File: src/rtl/frozen_frame_sched.sv
// Polar-code frozen-bit scheduler.
// The block loads a reliability-ordered index table one entry at a time and
// builds an N-bit information mask from it. It then streams u-vectors one
// position per cycle: information positions take the next data bit, and
// frozen positions emit 0.
//
// Handshakes (tbl_*, in_*, out_*): a transfer happens on a rising clk edge
// where valid && ready are both high. A producer holds valid and its payload
// until that transfer occurs. out_* is the only producer side of this block;
// while out_valid && !out_ready, out_bit/out_pos/out_last stay stable.
module frozen_frame_sched #(
  parameter int N = 32,
  parameter int K = 16
) (
  input  logic                   clk,
  input  logic                   rst,
  input  logic                   tbl_valid,
  input  logic [$clog2(N):0]     tbl_idx,
  output logic                   tbl_ready,
  output logic                   tbl_err,
  input  logic                   tbl_load,
  input  logic                   in_valid,
  input  logic                   in_bit,
  output logic                   in_ready,
  output logic                   out_valid,
  output logic                   out_bit,
  output logic [$clog2(N)-1:0]   out_pos,
  output logic                   out_last,
  input  logic                   out_ready,
  output logic [15:0]            frame_cnt
);

  localparam int PW = $clog2(N);
  localparam logic [PW-1:0] LAST_POS        = PW'(N - 1);
  // Ranks at or above this value carry information bits (the K most reliable).
  localparam logic [PW-1:0] FIRST_INFO_RANK = PW'(N - K);

  typedef enum logic [0:0] {
    S_TBL = 1'b0,
    S_RUN = 1'b1
  } state_t;

  state_t          state_q, state_d;
  logic [N-1:0]    mask_q, mask_d;
  logic [N-1:0]    used_q, used_d;
  logic [PW-1:0]   rank_q, rank_d;
  logic [PW-1:0]   pos_q, pos_d;
  logic            tbl_err_q, tbl_err_d;
  logic            out_valid_q, out_valid_d;
  logic            out_bit_q, out_bit_d;
  logic [PW-1:0]   out_pos_q, out_pos_d;
  logic            out_last_q, out_last_d;
  logic [15:0]     frame_cnt_q, frame_cnt_d;

  logic [PW-1:0]   idx_lo;
  logic            idx_oob;
  logic            tbl_accept;
  logic            tbl_bad;
  logic            slot_free;
  logic            info_pos;
  logic            reload;
  logic            advance;

  // With N a power of two, the index MSB alone flags idx >= N.
  assign idx_lo     = tbl_idx[PW-1:0];
  assign idx_oob    = tbl_idx[PW];
  assign tbl_ready  = (state_q == S_TBL);
  assign tbl_accept = tbl_valid && tbl_ready;
  assign tbl_bad    = idx_oob || used_q[idx_lo];

  // The output register can take a new position when empty or being drained.
  assign slot_free  = !out_valid_q || out_ready;
  assign info_pos   = mask_q[pos_q];

  // A reload is only taken at a frame boundary and beats a same-cycle advance.
  assign reload     = (state_q == S_RUN) && tbl_load && (pos_q == '0) && slot_free;
  assign advance    = (state_q == S_RUN) && slot_free && !reload &&
                      (!info_pos || in_valid);

  // in_ready is dropped during a reload so a source never sees a bit
  // accepted that the frame will not carry.
  assign in_ready   = (state_q == S_RUN) && slot_free && info_pos && !reload;

  assign tbl_err    = tbl_err_q;
  assign out_valid  = out_valid_q;
  assign out_bit    = out_bit_q;
  assign out_pos    = out_pos_q;
  assign out_last   = out_last_q;
  assign frame_cnt  = frame_cnt_q;

  // Next-state logic for table loading, frame streaming and frame counting.
  always_comb begin
    state_d     = state_q;
    mask_d      = mask_q;
    used_d      = used_q;
    rank_d      = rank_q;
    pos_d       = pos_q;
    tbl_err_d   = tbl_err_q;
    out_valid_d = out_valid_q;
    out_bit_d   = out_bit_q;
    out_pos_d   = out_pos_q;
    out_last_d  = out_last_q;
    frame_cnt_d = frame_cnt_q;

    if (out_valid_q && out_ready && out_last_q) begin
      frame_cnt_d = frame_cnt_q + 16'd1;
    end

    case (state_q)
      S_TBL: begin
        if (tbl_accept) begin
          if (tbl_bad) begin
            // Duplicate or out-of-range index: discard the partial table.
            tbl_err_d = 1'b1;
            rank_d    = '0;
            used_d    = '0;
            mask_d    = '0;
          end else begin
            used_d[idx_lo] = 1'b1;
            mask_d[idx_lo] = (rank_q >= FIRST_INFO_RANK);
            if (rank_q == LAST_POS) begin
              state_d   = S_RUN;
              rank_d    = '0;
              pos_d     = '0;
              tbl_err_d = 1'b0;
            end else begin
              rank_d = rank_q + PW'(1);
            end
          end
        end
      end

      S_RUN: begin
        if (reload) begin
          state_d     = S_TBL;
          rank_d      = '0;
          used_d      = '0;
          mask_d      = '0;
          out_valid_d = 1'b0;
        end else if (advance) begin
          out_bit_d   = info_pos ? in_bit : 1'b0;
          out_pos_d   = pos_q;
          out_last_d  = (pos_q == LAST_POS);
          out_valid_d = 1'b1;
          pos_d       = (pos_q == LAST_POS) ? '0 : pos_q + PW'(1);
        end else if (slot_free) begin
          out_valid_d = 1'b0;
        end
      end

      default: begin
        state_d = S_TBL;
      end
    endcase
  end

  // State and output registers with asynchronous reset.
  always_ff @(posedge clk or posedge rst) begin
    if (rst) begin
      state_q     <= S_TBL;
      mask_q      <= '0;
      used_q      <= '0;
      rank_q      <= '0;
      pos_q       <= '0;
      tbl_err_q   <= 1'b0;
      out_valid_q <= 1'b0;
      out_bit_q   <= 1'b0;
      out_pos_q   <= '0;
      out_last_q  <= 1'b0;
      frame_cnt_q <= '0;
    end else begin
      state_q     <= state_d;
      mask_q      <= mask_d;
      used_q      <= used_d;
      rank_q      <= rank_d;
      pos_q       <= pos_d;
      tbl_err_q   <= tbl_err_d;
      out_valid_q <= out_valid_d;
      out_bit_q   <= out_bit_d;
      out_pos_q   <= out_pos_d;
      out_last_q  <= out_last_d;
      frame_cnt_q <= frame_cnt_d;
    end
  end

endmodule
File: config.mk
export PLATFORM = ihp-sg13g2
export DESIGN_NAME = frozen_frame_sched
export DESIGN_NICKNAME = d
export VERILOG_FILES = /design/src/rtl/frozen_frame_sched.sv
export SDC_FILE = /design/constraint.sdc
export NUM_CORES = 1
export LEC_CHECK = 0
export ABC_AREA = 0
export ABC_CLOCK_PERIOD_IN_PS = 2650
export BUFFER_PORTS_ARGS = -buffer_cell sg13g2_buf_2
export CAP_MARGIN = 0
export CORE_UTILIZATION = 40
export CTS_CLUSTER_SIZE = 4
export DETAILED_ROUTE_END_ITERATION = 10
export HOLD_SLACK_MARGIN = 0.03
export PLACE_DENSITY_LB_ADDON = 0.15
export SLEW_MARGIN = 20
export SYNTH_ARGS = -nofsm -noshare
export SYNTH_HDL_FRONTEND = slang
export SYNTH_SLANG_ARGS = --single-unit
File: constraint.sdc
create_clock -name clk -period 2.65 [get_ports clk]
set_clock_uncertainty 0.15 [all_clocks]
set_input_delay 0.6625 -clock clk [delete_from_list [all_inputs] [get_ports clk]]
set_output_delay 0.6625 -clock clk [all_outputs]
set_load 0.01 [all_outputs]
* After elaboration in Yosys (flattened, before gate mapping) *
Cells that the tools add are included.

storage, ports and cells
  register bits after elaboration = 100
  input port bits = 13
  output and inout bits = 27
  logic and storage cells = 92

operators by class
  add/subtract/negate cells = 3
  $lt $le $gt $ge = 4
  equal/unequal tests = 8
  multiplexer cells = 37
  bitwise logic cells = 3
  reduce and logical (&&, ||, !) cells = 26

operator list
  cell                                                   count
  2-to-1 mux 32 bit                                      5
  case mux 32 bit (2 select lines)                       2
  2-to-1 mux 5 bit                                       10
  bitwise mux 32 bit                                     1
  bitwise OR 32 bit                                      1
  case mux 5 bit (2 select lines)                        2
  adder 16 x 1 -> 16 bit, second input constant          1
  2-to-1 mux 1 bit                                       13
  logical AND 1 bit                                      12
  < comparator 5 x 6 -> 1 bit, second input constant     2
  adder 5 x 1 -> 5 bit, second input constant            2
  binary-select mux 1 bit (select 5 bit)                 2
  equality test 5 bit, second input constant             2
  inequality test 2 x 1 -> 1 bit, second input constant  4
  AND reduction 3 bit                                    2
  demux 1 bit (select 5 bit)                             1
  >= comparator 5 x 1 -> 1 bit, second input constant    1
  >= comparator 5 bit, second input constant             1
  zero test 5 bit                                        1
  AND reduction 5 bit                                    1
  inequality test 2 bit, second input constant           2
  AND reduction 2 bit                                    2
  zero test 1 bit                                        3
  logical OR 1 bit                                       3
  4 further kinds                                        5

* Longest topological paths before layout *
Gate-level depths: netlist of run 1.

  word-level depth = 9
  gate-level depth with buffers = 11
  mapped depth without buffers = 6

* Least setup slack after synthesis of run 1 *
No wires, ideal clock.

  path type = input -> register
  start point = input port tbl_idx[0]
  end point = register mask_q[5]
  library setup time = 0.127 ns
  arrival = 1.671 ns
  slack = 0.701 ns
  stages = 9
  path through = buf_8 mux4_1 nand3_1 nand3_1 nor4_2 a21oi_1 buf_4 buf_4 o21ai_1

between the ends
  word-level cells in the longest chain between the ends = 8

RTL lines
  what                                                                                RTL line  text
  start: declaration                                                                  18        input logic [$clog2(N):0] tbl_idx,
  < comparator 5 x 6 -> 1 bit / >= comparator 5 x 1 -> 1 bit (equally long branches)  120       mask_d[idx_lo] = (rank_q >= FIRST_INFO_RANK);
  logical AND 1 bit (implied by the code)                                             120
  2-to-1 mux 1 bit (implied by the code)                                              120
  demux 1 bit (select 5 bit)                                                          120
  bitwise mux 32 bit                                                                  120
  2-to-1 mux 32 bit *                                                                 112       if (tbl_bad) begin
  2-to-1 mux 32 bit *                                                                 111       if (tbl_accept) begin
  case mux 32 bit (2 select lines) *                                                  109       case (state_q)
  end signal: assignment                                                              173       mask_q <= mask_d;
  end: declaration                                                                    44        logic [N-1:0] mask_q, mask_d;

Every way passes the cells marked *; elsewhere a longest branch is shown, timed or not. The select of a mux whose other input is x is not followed.
A chain may end at the register's enable or synchronous reset.

* Final worst setup path of run 1 *
  start point = register pos_q[2]
  end point = output port in_ready

between the ends
  word-level cells in the longest chain between the ends = 5

RTL lines
  what                                                                                            RTL line  text
  start: declaration                                                                              47        logic [PW-1:0] pos_q, pos_d;
  start signal: assignment                                                                        176       pos_q <= pos_d;
  parallel branches: the longest is 4 deep, another holds binary-select mux 1 bit (select 5 bit)  n/a
  logical AND 1 bit *                                                                             82        assign in_ready = (state_q == S_RUN) && slot_free && info_pos && !reload;
  end: declaration                                                                                24        output logic in_ready,

Every way passes the cells marked *. The select of a mux whose other input is x is not followed.

==> results of run 1 <==
==> cell families after synthesis <==
logic type,count (synthesis),synth area share (%)
compound gates,107,10.42
xor+xnor,16,2.444
buf+inv,63,6.702
flops,100,51.56
mux,25,7.504
simple gates,217,21.37
==> registers in the layout, indices dropped and copies added (netlist names) <==
| name | count |
|---|---|
| tbl_err | 1 |
| out_pos | 5 |
| used_q | 32 |
| out_valid | 1 |
| mask_q | 32 |
| out_last | 1 |
| state_q | 1 |
| out_bit | 1 |
| frame_cnt | 16 |
| pos_q | 5 |
| rank_q | 5 |
==> worst max-delay path: cells and delay by family, from the launching register on <==
kind	cells	cell delay, ns
mux	1	0.23
buf+inv	2	0.32
simple gates	3	0.30
compound gates	1	0.12
flops	1	0.35
==> cells in the mapped netlist (all sizes together) <==
master / number
or2: 4
nand4: 34
buf: 48
or4: 2
nor2b: 7
and4: 4
inv: 15
nand2: 23
mux2: 12
and2: 10
nor2: 53
nand3: 37
xnor2: 10
a22oi: 5
and3: 3
nand2b: 17
nand3b: 3
a21oi: 34
o21ai: 65
a21o: 3
or3: 2
mux4: 13
nor3: 12
xor2: 6
nor4: 6
dfrbpq: 100
==> worst max-delay path by stage <==
stage	start	depth (start not counted)	slack, ns	to
5_1_grt	pos_q[2]	7	0.08	in_ready
4_1_cts	pos_q[2]	7	0.20	in_ready
3_3_place_gp	tbl_idx[0]	11	0.19	mask_q[15]
2_1_floorplan	tbl_idx[0]	9	0.70	mask_q[5]
3_5_place_dp	tbl_idx[0]	11	0.17	mask_q[13]
6_report	pos_q[2]	7	0.24	in_ready
==> through the flow <==
step / power [W] / setup slack (ns)
finish: 0.004523 / 0.2366
global route: 0.004695 / 0.08030
CTS: 0.004557 / 0.2027
detailed placement: 0.003178 / 0.1716
global placement: 0.003166 / 0.1928
floorplan: 0.003010 / 0.7014
==> area by class of cell <==
type | instances | area share (%)
clock buffer | 17 | 7.049
clock inverter | 12 | 0.6144
multi-input combinational | 365 | 37.31
sequential | 100 | 46.08
timing repair buffer | 108 | 8.158
inverter | 15 | 0.7851
==> power groups by stage <==
stage	clock, W	combinational, W	sequential (W)
after floorplan	0	0.000637	0.00237
after global placement	0	0.000757	0.00241
after detailed placement	0	0.000765	0.00241
after CTS	0.00140	0.000766	0.00239
after global routing	0.00145	0.000836	0.00241
final	0.00137	0.000761	0.00239
==> metal layers <==
metal	share of wire, %	wire [um]	track usage, %	vias up
Metal1	-	-	-	2137
Metal2	53	9532	17.00	1936
Metal3	45	8103	11.33	53
Metal4	1.9	340	0.1624	0
Metal5	0	0	0	-
==> results.md, run 1 <==
- Via count: 4126
- Top cell type's share of synthesized area: 51.56%
- Total detailed-routing wirelength: 17980 um
- Initial Util: 40.91%
- Worst Max-Slew Pin Slew: 0.4730 ns
- Post-CTS setup buffer count: 0
- Crit. End Element: output port
- TritonRoute pass-1 iters: 4
- CTS tree: built
- Cell Area, Synth: 9502 um2
- Hold Slack: 0.1316 ns
- Gate Count Post-Synth: 528
- Layout area overhead: 11.88%
- Max-cap violations: 0
- Synthesized flop and latch total: 100
- Largest net degree at the start of global routing: 17
- Commonest cells after routing, fill and taps aside: 100 x dfrbpq_1, 65 x o21ai_1, 62 x buf_1
- Post-placement cell count: 588
- Total Routing Usage GR: 6.968%
- Switching Fraction: 20.99%
- Vias in the first global route: 4319
- Pwr Density: 425.5 nW/um2
- Startpoint of the worst hold path: used_q[18]
- Status: finished with violations
- Crit path kind: reg -> out
- Synth top area cells: dfrbpq_1 52%, o21ai_1 6.2%, mux4_1 5.2%
- Root Buffer: buf_8
- Hold path depth: 2
- Final ANT Viol Nets: 0
- Int Power: 0.003573 W
- Drt initial violations: 185
- Post-route minimum period: 2.413 ns
- P_sw: 0.0009496 W
- Placement row count: 40
- Initial antenna violation count: 0
- Max-fanout violation count: 1
- Crit path cell chain: buf_1, mux2_1, o21ai_1, or3_1, nand3_1, and3_1, buf_2
- Setup crit start kind: flop
- RePlAce Congestion: 0.4646
- Dpl cell area: 9816 um2
- Final Util: 45.77%
- DP HPWL: 14030 um
- Leakage: 844.2 nW
- Num CTS Buffers: 17
- Seq pwr share: 52.8%
- Worst Path Required: 1.84 ns
- Critical path arrival: 1.60 ns
- R2r endpoint: mask_q[29]
- Total gr overflow: 0
- Warnings, synthesis: 1
- Storage cell area: 4899 um2
- Clock sink count: 100
- Peak supply drop: 6.432 mV
- H-tree lvl count: 4
- # DRC: 0
- Setup TNS: 0 ns
- Worst slew margin: 81.14%
- DR vias/cell: 6.687
- Commonest non-fill, non-tap cell in the layout: dfrbpq_1
- Unrepaired setup endpoints after global routing: no
- Fraction of layout cells with a size suffix above 1: 11.83%
- Finish-stage setup viols: 0
- Final Hold Viols: 0
- Unique masters post-synth: 32
- Die H: 189.1 um
- Gate power share: 16.8%
- Die area: 35770 um2
- R2R Setup Slk: 0.56 ns
- Core footprint: 23220 um2
- Final Cycle Share: 91.07%
- Design area: 10630 um2
- Final Max Tran Viols: 0
- Top cell type by total area after synthesis: dfrbpq_1
- CP Max Fanout: 7
- Reg2reg start: pos_q[1]
- First-pass GRT wire length: 28710 um
- WL/cell: 29.13 um
- Crit-path slowest cell: dfrbpq_1
- Clock group share of total power: 30.3%
- Post-synthesis net count: 541
- Multi-input logic area: 3966 um2
- Tap cell count: 0
- I/O pin total: 40
- Non-filler cells, final: 617
- Failing checks: max-fanout violations
- Avg Inst Size Synth: 18.00 um2
- Seq/Total Area, Yosys: 51.56%
- Net count reported at finish: 620
- Post-CTS sizing: 0
- Post-CTS Hold Buffers: 0
- Worst-path clk slew: 0.03 ns
- # fillers: 1370
- Port bufs: 39
- Worst-skew pair later-pin latency: 0.30 ns
- DIE WIDTH: 189.1 um
- Min-Delay Endpoint: used_q[18]
- Worst hold path class: reg -> reg
- N_diodes: 0
- Register-to-Register Path Depth: 8
- CTS Buffer Depth: 2
- Fmax achieved: 0.4143 GHz
- CP max stage delay: 0.35 ns
Power figures use the tool's default switching activity.
==> run 2: changes to the inputs <==
- ABC_CLOCK_PERIOD_IN_PS: 2650 -> 2000
- clock period: 2.65 -> 2 ns (I/O delays scaled with it)
==> run 2 against run 1 <==
  * The flow still finishes with violations (max-fanout violations)
  * Via count grew 2.7%
  * Cell area grew 4.4%
  * Worst hold slack is essentially flat
  * Worst setup slack lost 0.18 ns
  * Sequential share of layout area shrank 1.9 points
  * Cell count grew 6.0%
  * Clock-buffer cell count is the same
  * Largest cell class unchanged
  * Largest power group unchanged
==> results.md, run 2 (synthesis results as in run 1) <==
- Post-placement cell count: 621
- Initial antenna violation count: 0
- Unrepaired setup endpoints after global routing: yes
- Total detailed-routing wirelength: 18260 um
- Via count: 4236
- Num CTS Buffers: 17
- N_diodes: 0
- Die area: 35770 um2
- Initial Util: 40.91%
- DIE WIDTH: 189.1 um
- Max-cap violations: 0
- Port bufs: 39
- I/O pin total: 40
- Worst Max-Slew Pin Slew: 0.3735 ns
- DP HPWL: 14250 um
- Routed length on Metal3: 8206 um
- Register-to-Register Path Depth: 9
- Placement row count: 40
- Final Hold Viols: 0
- Tap cell count: 0
- Dpl cell area: 10210 um2
- Design area: 11090 um2
- Final Util: 47.77%
- CP Max Fanout: 6
- Hold Slack: 0.1317 ns
- CTS Buffer Depth: 2
- Worst Path Required: 1.35 ns
- Vias in the first global route: 4416
- DR vias/cell: 6.477
- Die H: 189.1 um
- WL/cell: 27.92 um
- Crit. End Element: output port
- Hold path depth: 2
- Failing checks: max-fanout violations
- Non-filler cells, final: 654
- Final Max Tran Viols: 0
- Commonest cells after routing, fill and taps aside: 97 x dfrbpq_1, 74 x buf_1, 65 x o21ai_1
- TritonRoute pass-1 iters: 4
- RePlAce Congestion: 0.4630
- R2R Setup Slk: 0.22 ns
- Fraction of layout cells with a size suffix above 1: 15.60%
- Setup crit start kind: flop
- Worst slew margin: 85.11%
- Drt initial violations: 238
- Worst-skew pair later-pin latency: 0.30 ns
- Post-CTS Hold Buffers: 0
- Commonest non-fill, non-tap cell in the layout: dfrbpq_1
- Peak supply drop: 4.395 mV
- # DRC: 0
- Total Routing Usage GR: 7.101%
- CTS tree: built
- Clock sink count: 100
- Fmax achieved: 0.5153 GHz
- Finish-stage setup viols: 0
- H-tree lvl count: 4
- Metal2 WL: 9771 um
- Worst-path clk slew: 0.03 ns
- Critical path arrival: 1.29 ns
- Status: finished with violations
- Largest net degree at the start of global routing: 17
- Net count reported at finish: 657
- Crit path kind: reg -> out
- Total gr overflow: 0
- Layout area overhead: 16.75%
- Worst hold path class: reg -> reg
- Final Cycle Share: 97.02%
- Pwr Density: 551.4 nW/um2
- First-pass GRT wire length: 28890 um
- Top sig layer: Metal5
- Final ANT Viol Nets: 0
- Core footprint: 23220 um2
- Leakage: 826.1 nW
- Root Buffer: buf_8
- Max-fanout violation count: 1
- Total power: 0.006116 W
- Post-route minimum period: 1.940 ns
- WL Metal4: 256 um
## run 2: changes by cell type in the layout (fill, tap and decap cells not counted), sizes merged
cell,delta
buf,+37
## run 2: layout make-up
type / count / area, um2
Clock buffer: 17 / 749.3
Clock inverter: 12 / 65.32
Fill cell: 1343 / 12130
Inverter: 15 / 83.46
Multi-Input combinational cell: 365 / 3970
Sequential cell: 100 / 4904
Timing Repair Buffer: 145 / 1321
## run 2: per-layer routing
metal,GRT usage [%],vias to the layer above
Metal1,-,2205
Metal2,17.36,1965
Metal3,11.65,62
Metal4,0,4
Metal5,0,-
## run 2: stage by stage
stage / setup WS (ns) / TNS, ns
6_report: 0.05954 / 0
3_3_place_gp: -0.1044 / -5.123
3_5_place_dp: -0.1709 / -7.828
4_1_cts: 0.00009781 / 0
2_1_floorplan: 0.2139 / 0
5_1_grt: -0.07798 / -0.07798
## run 2: path summary, 6_finish.rpt
path                             from          to
setup / recovery             pos_q[2]    in_ready
min in group asynchronous         rst  mask_q[10]
setup reg to reg             pos_q[2]     out_bit
hold / removal             used_q[23]  used_q[23]
max in group asynchronous         rst  used_q[18]
hold reg to reg            used_q[23]  used_q[23]
## run 2: what timing repair did
item	4_1_cts	5_1_grt
resized for setup	10	1
setup buffers	2	2
setup endpoints to repair	1	1
pin swaps	1	1
cloned	0	0
## run 2: report_power, final
part | internal (W) | total (W) | switching (W)
registers | 0.00304 | 0.00317 | 0.000130
logic | 0.000581 | 0.00113 | 0.000544
clock network | 0.00122 | 0.00182 | 0.000604
total | 0.00484 | 0.00612 | 0.00128
## run 2: critical path, stage by stage, from the launching register on
cell and delay [ns]:
dfrbpq_2 0.21, buf_8 0.09, mux2_1 0.18, o21ai_1 0.13, or3_1 0.11, nand3_1 0.07
and3_1 0.11, buf_2 0.09
==> run 3: changes to the inputs <==
--- a/config.mk
+++ b/config.mk
@@ -11,3 +11,3 @@
 export CAP_MARGIN = 0
-export CORE_UTILIZATION = 40
+export CORE_UTILIZATION = 54
 export CTS_CLUSTER_SIZE = 4
==> constraint.sdc (replaced) <==
create_clock -name clk -period 2 [get_ports clk]
set_clock_uncertainty 0.15 [all_clocks]
set_input_delay 0.2 -clock clk [delete_from_list [all_inputs] [get_ports clk]]
set_output_delay 0.2 -clock clk [all_outputs]
set_load 0.01 [all_outputs]
==> run 3 against run 2 <==
  * Sequential power about the same
  * Maximum frequency grew 7.0%
  * Critical path depth increased by 3
  * Critical path type is now in -> reg
  * Highest routed layer is now Metal4
  * Worst setup slack better by 0.13 ns
  * Non-clock buffer count is 26 lower
  * Cell area down 6.1%
  * The run still ends with max-fanout violations unresolved
==> results.md, run 3 (synthesis results as in run 1) <==
- RePlAce Congestion: 0.4829
- # DRC: 0
- I/O pin total: 40
- DP HPWL: 13150 um
- Post-CTS setup buffer count: 0
- Final Cycle Share: 90.66%
- Final ANT Viol Nets: 0
- H-tree lvl count: 4
- Initial Util: 56.01%
- Final Max Tran Viols: 0
- Setup TNS: 0 ns
- TritonRoute pass-1 iters: 4
- Final Util: 61.42%
- Max-fanout violation count: 1
- Peak supply drop: 5.667 mV
- Critical path arrival: 1.87 ns
- DIE WIDTH: 167.7 um
- DR vias/cell: 6.694
- Unrepaired setup endpoints after global routing: no
- Largest net degree at the start of global routing: 17
- Final Hold Viols: 0
- Design area: 10420 um2
- Failing checks: max-fanout violations
- Crit. End Element: flop
- Commonest cells after routing, fill and taps aside: 100 x dfrbpq_1, 68 x buf_1, 65 x o21ai_1
- CP Max Fanout: 7
- Root Buffer: buf_4
- # fillers: 885
- Layout area overhead: 9.662%
- Total detailed-routing wirelength: 16830 um
- Core footprint: 16960 um2
- Total Routing Usage GR: 8.311%
- Setup crit start kind: primary input
- Place WS: 0.08841 ns
- Total gr overflow: 0
- Fmax achieved: 0.5515 GHz
- Placement row count: 34
- Commonest non-fill, non-tap cell in the layout: dfrbpq_1
- CTS Buffer Depth: 2
- Die area: 28110 um2
- Worst Path Required: 2.06 ns
- First-pass GRT wire length: 27170 um
- Status: finished with violations
- Die H: 167.7 um
- Tap cell count: 0
- Via count: 4204
- Post-route minimum period: 1.813 ns
- N_diodes: 0
- Worst-skew pair later-pin latency: 0.33 ns
- WL/cell: 26.80 um
- Max-cap violations: 0
- CTS tree: built
- Initial antenna violation count: 0
- Port bufs: 39
- Dpl cell area: 9863 um2
- Finish-stage setup viols: 0
- Worst-path clk slew: 0.04 ns
- Worst setup margin: 0.1867 ns
- Clock sink count: 100
- Leakage: 459.2 nW
- Pwr Density: 509.3 nW/um2
- Fraction of layout cells with a size suffix above 1: 11.46%
- Worst hold path class: in -> reg
- Num CTS Buffers: 17
- Drt initial violations: 283
- Worst slew margin: 84.93%
- Worst Max-Slew Pin Slew: 0.3780 ns
- Vias in the first global route: 4304
- Crit path kind: in -> reg
- Net count reported at finish: 631
[run 3: final timing paths]
| kind | start | end | slack, ns | cells past startpoint |
|---|---|---|---|---|
| setup / recovery | out_ready | rank_q[3] | 0.19 | 10 |
| hold / removal | tbl_load | state_q | 0.09 | 4 |
| setup reg to reg | pos_q[2] | pos_q[2] | 0.20 | 8 |
| hold reg to reg | frame_cnt[15] | frame_cnt[15] | 0.14 | 1 |
| max in group asynchronous | rst | used_q[29] | 0.81 | 5 |
| min in group asynchronous | rst | used_q[10] | 0.35 | 3 |
[run 3: what timing repair did]
item | 4_1_cts | 5_1_grt
endpoints found under the setup margin | 0 | 1
hold buffers | 6 | 0
gates resized for setup | 0 | 1
endpoints found under the hold margin | 8 | 0
[run 3: layout make-up]
| cell class | instances | area, um2 | area share, % |
|---|---|---|---|
| Multi-Input combinational cell | 365 | 3966 | 38.06 |
| Sequential cell | 100 | 4899 | 47.01 |
| Clock inverter | 12 | 65.32 | 0.6269 |
| Timing Repair Buffer | 119 | 1014 | 9.734 |
| Clock buffer | 17 | 391.9 | 3.761 |
| Inverter | 15 | 83.46 | 0.8010 |
[run 3: routing by layer]
metal	routed length, um	vias to the layer above	GRT usage (%)
Metal5	0	-	0
Metal4	438	0	0.01620
Metal3	7590	103	12.95
Metal2	8803	1945	21.20
Metal1	-	2156	-
[run 3: power breakdown]
part	total, W	switching, W	internal, W
registers	0.00315	0.000118	0.00303
logic	0.00105	0.000542	0.000503
clock network	0.00112	0.000494	0.000622
total	0.00531	0.00115	0.00415
[run 3: worst max-delay path, stage by stage]
cell	delay (ns)
dlygate4sd3_1	0.36
buf_2	0.09
nand2b_1	0.14
and2_1	0.12
a22oi_1	0.30
buf_1	0.21
buf_1	0.18
buf_1	0.15
nand2_1	0.07
o21ai_1	0.04
[run 3: metrics by stage]
step,std cells,total power [W],hold WS (ns)
final,628,0.005307,0.09467
after global routing,628,0.005532,0.08363
after global placement,593,0.004185,0.1201
after detailed placement,593,0.004213,0.1254
after floorplan,528,0.003988,0.1113
after CTS,628,0.005339,0.07075
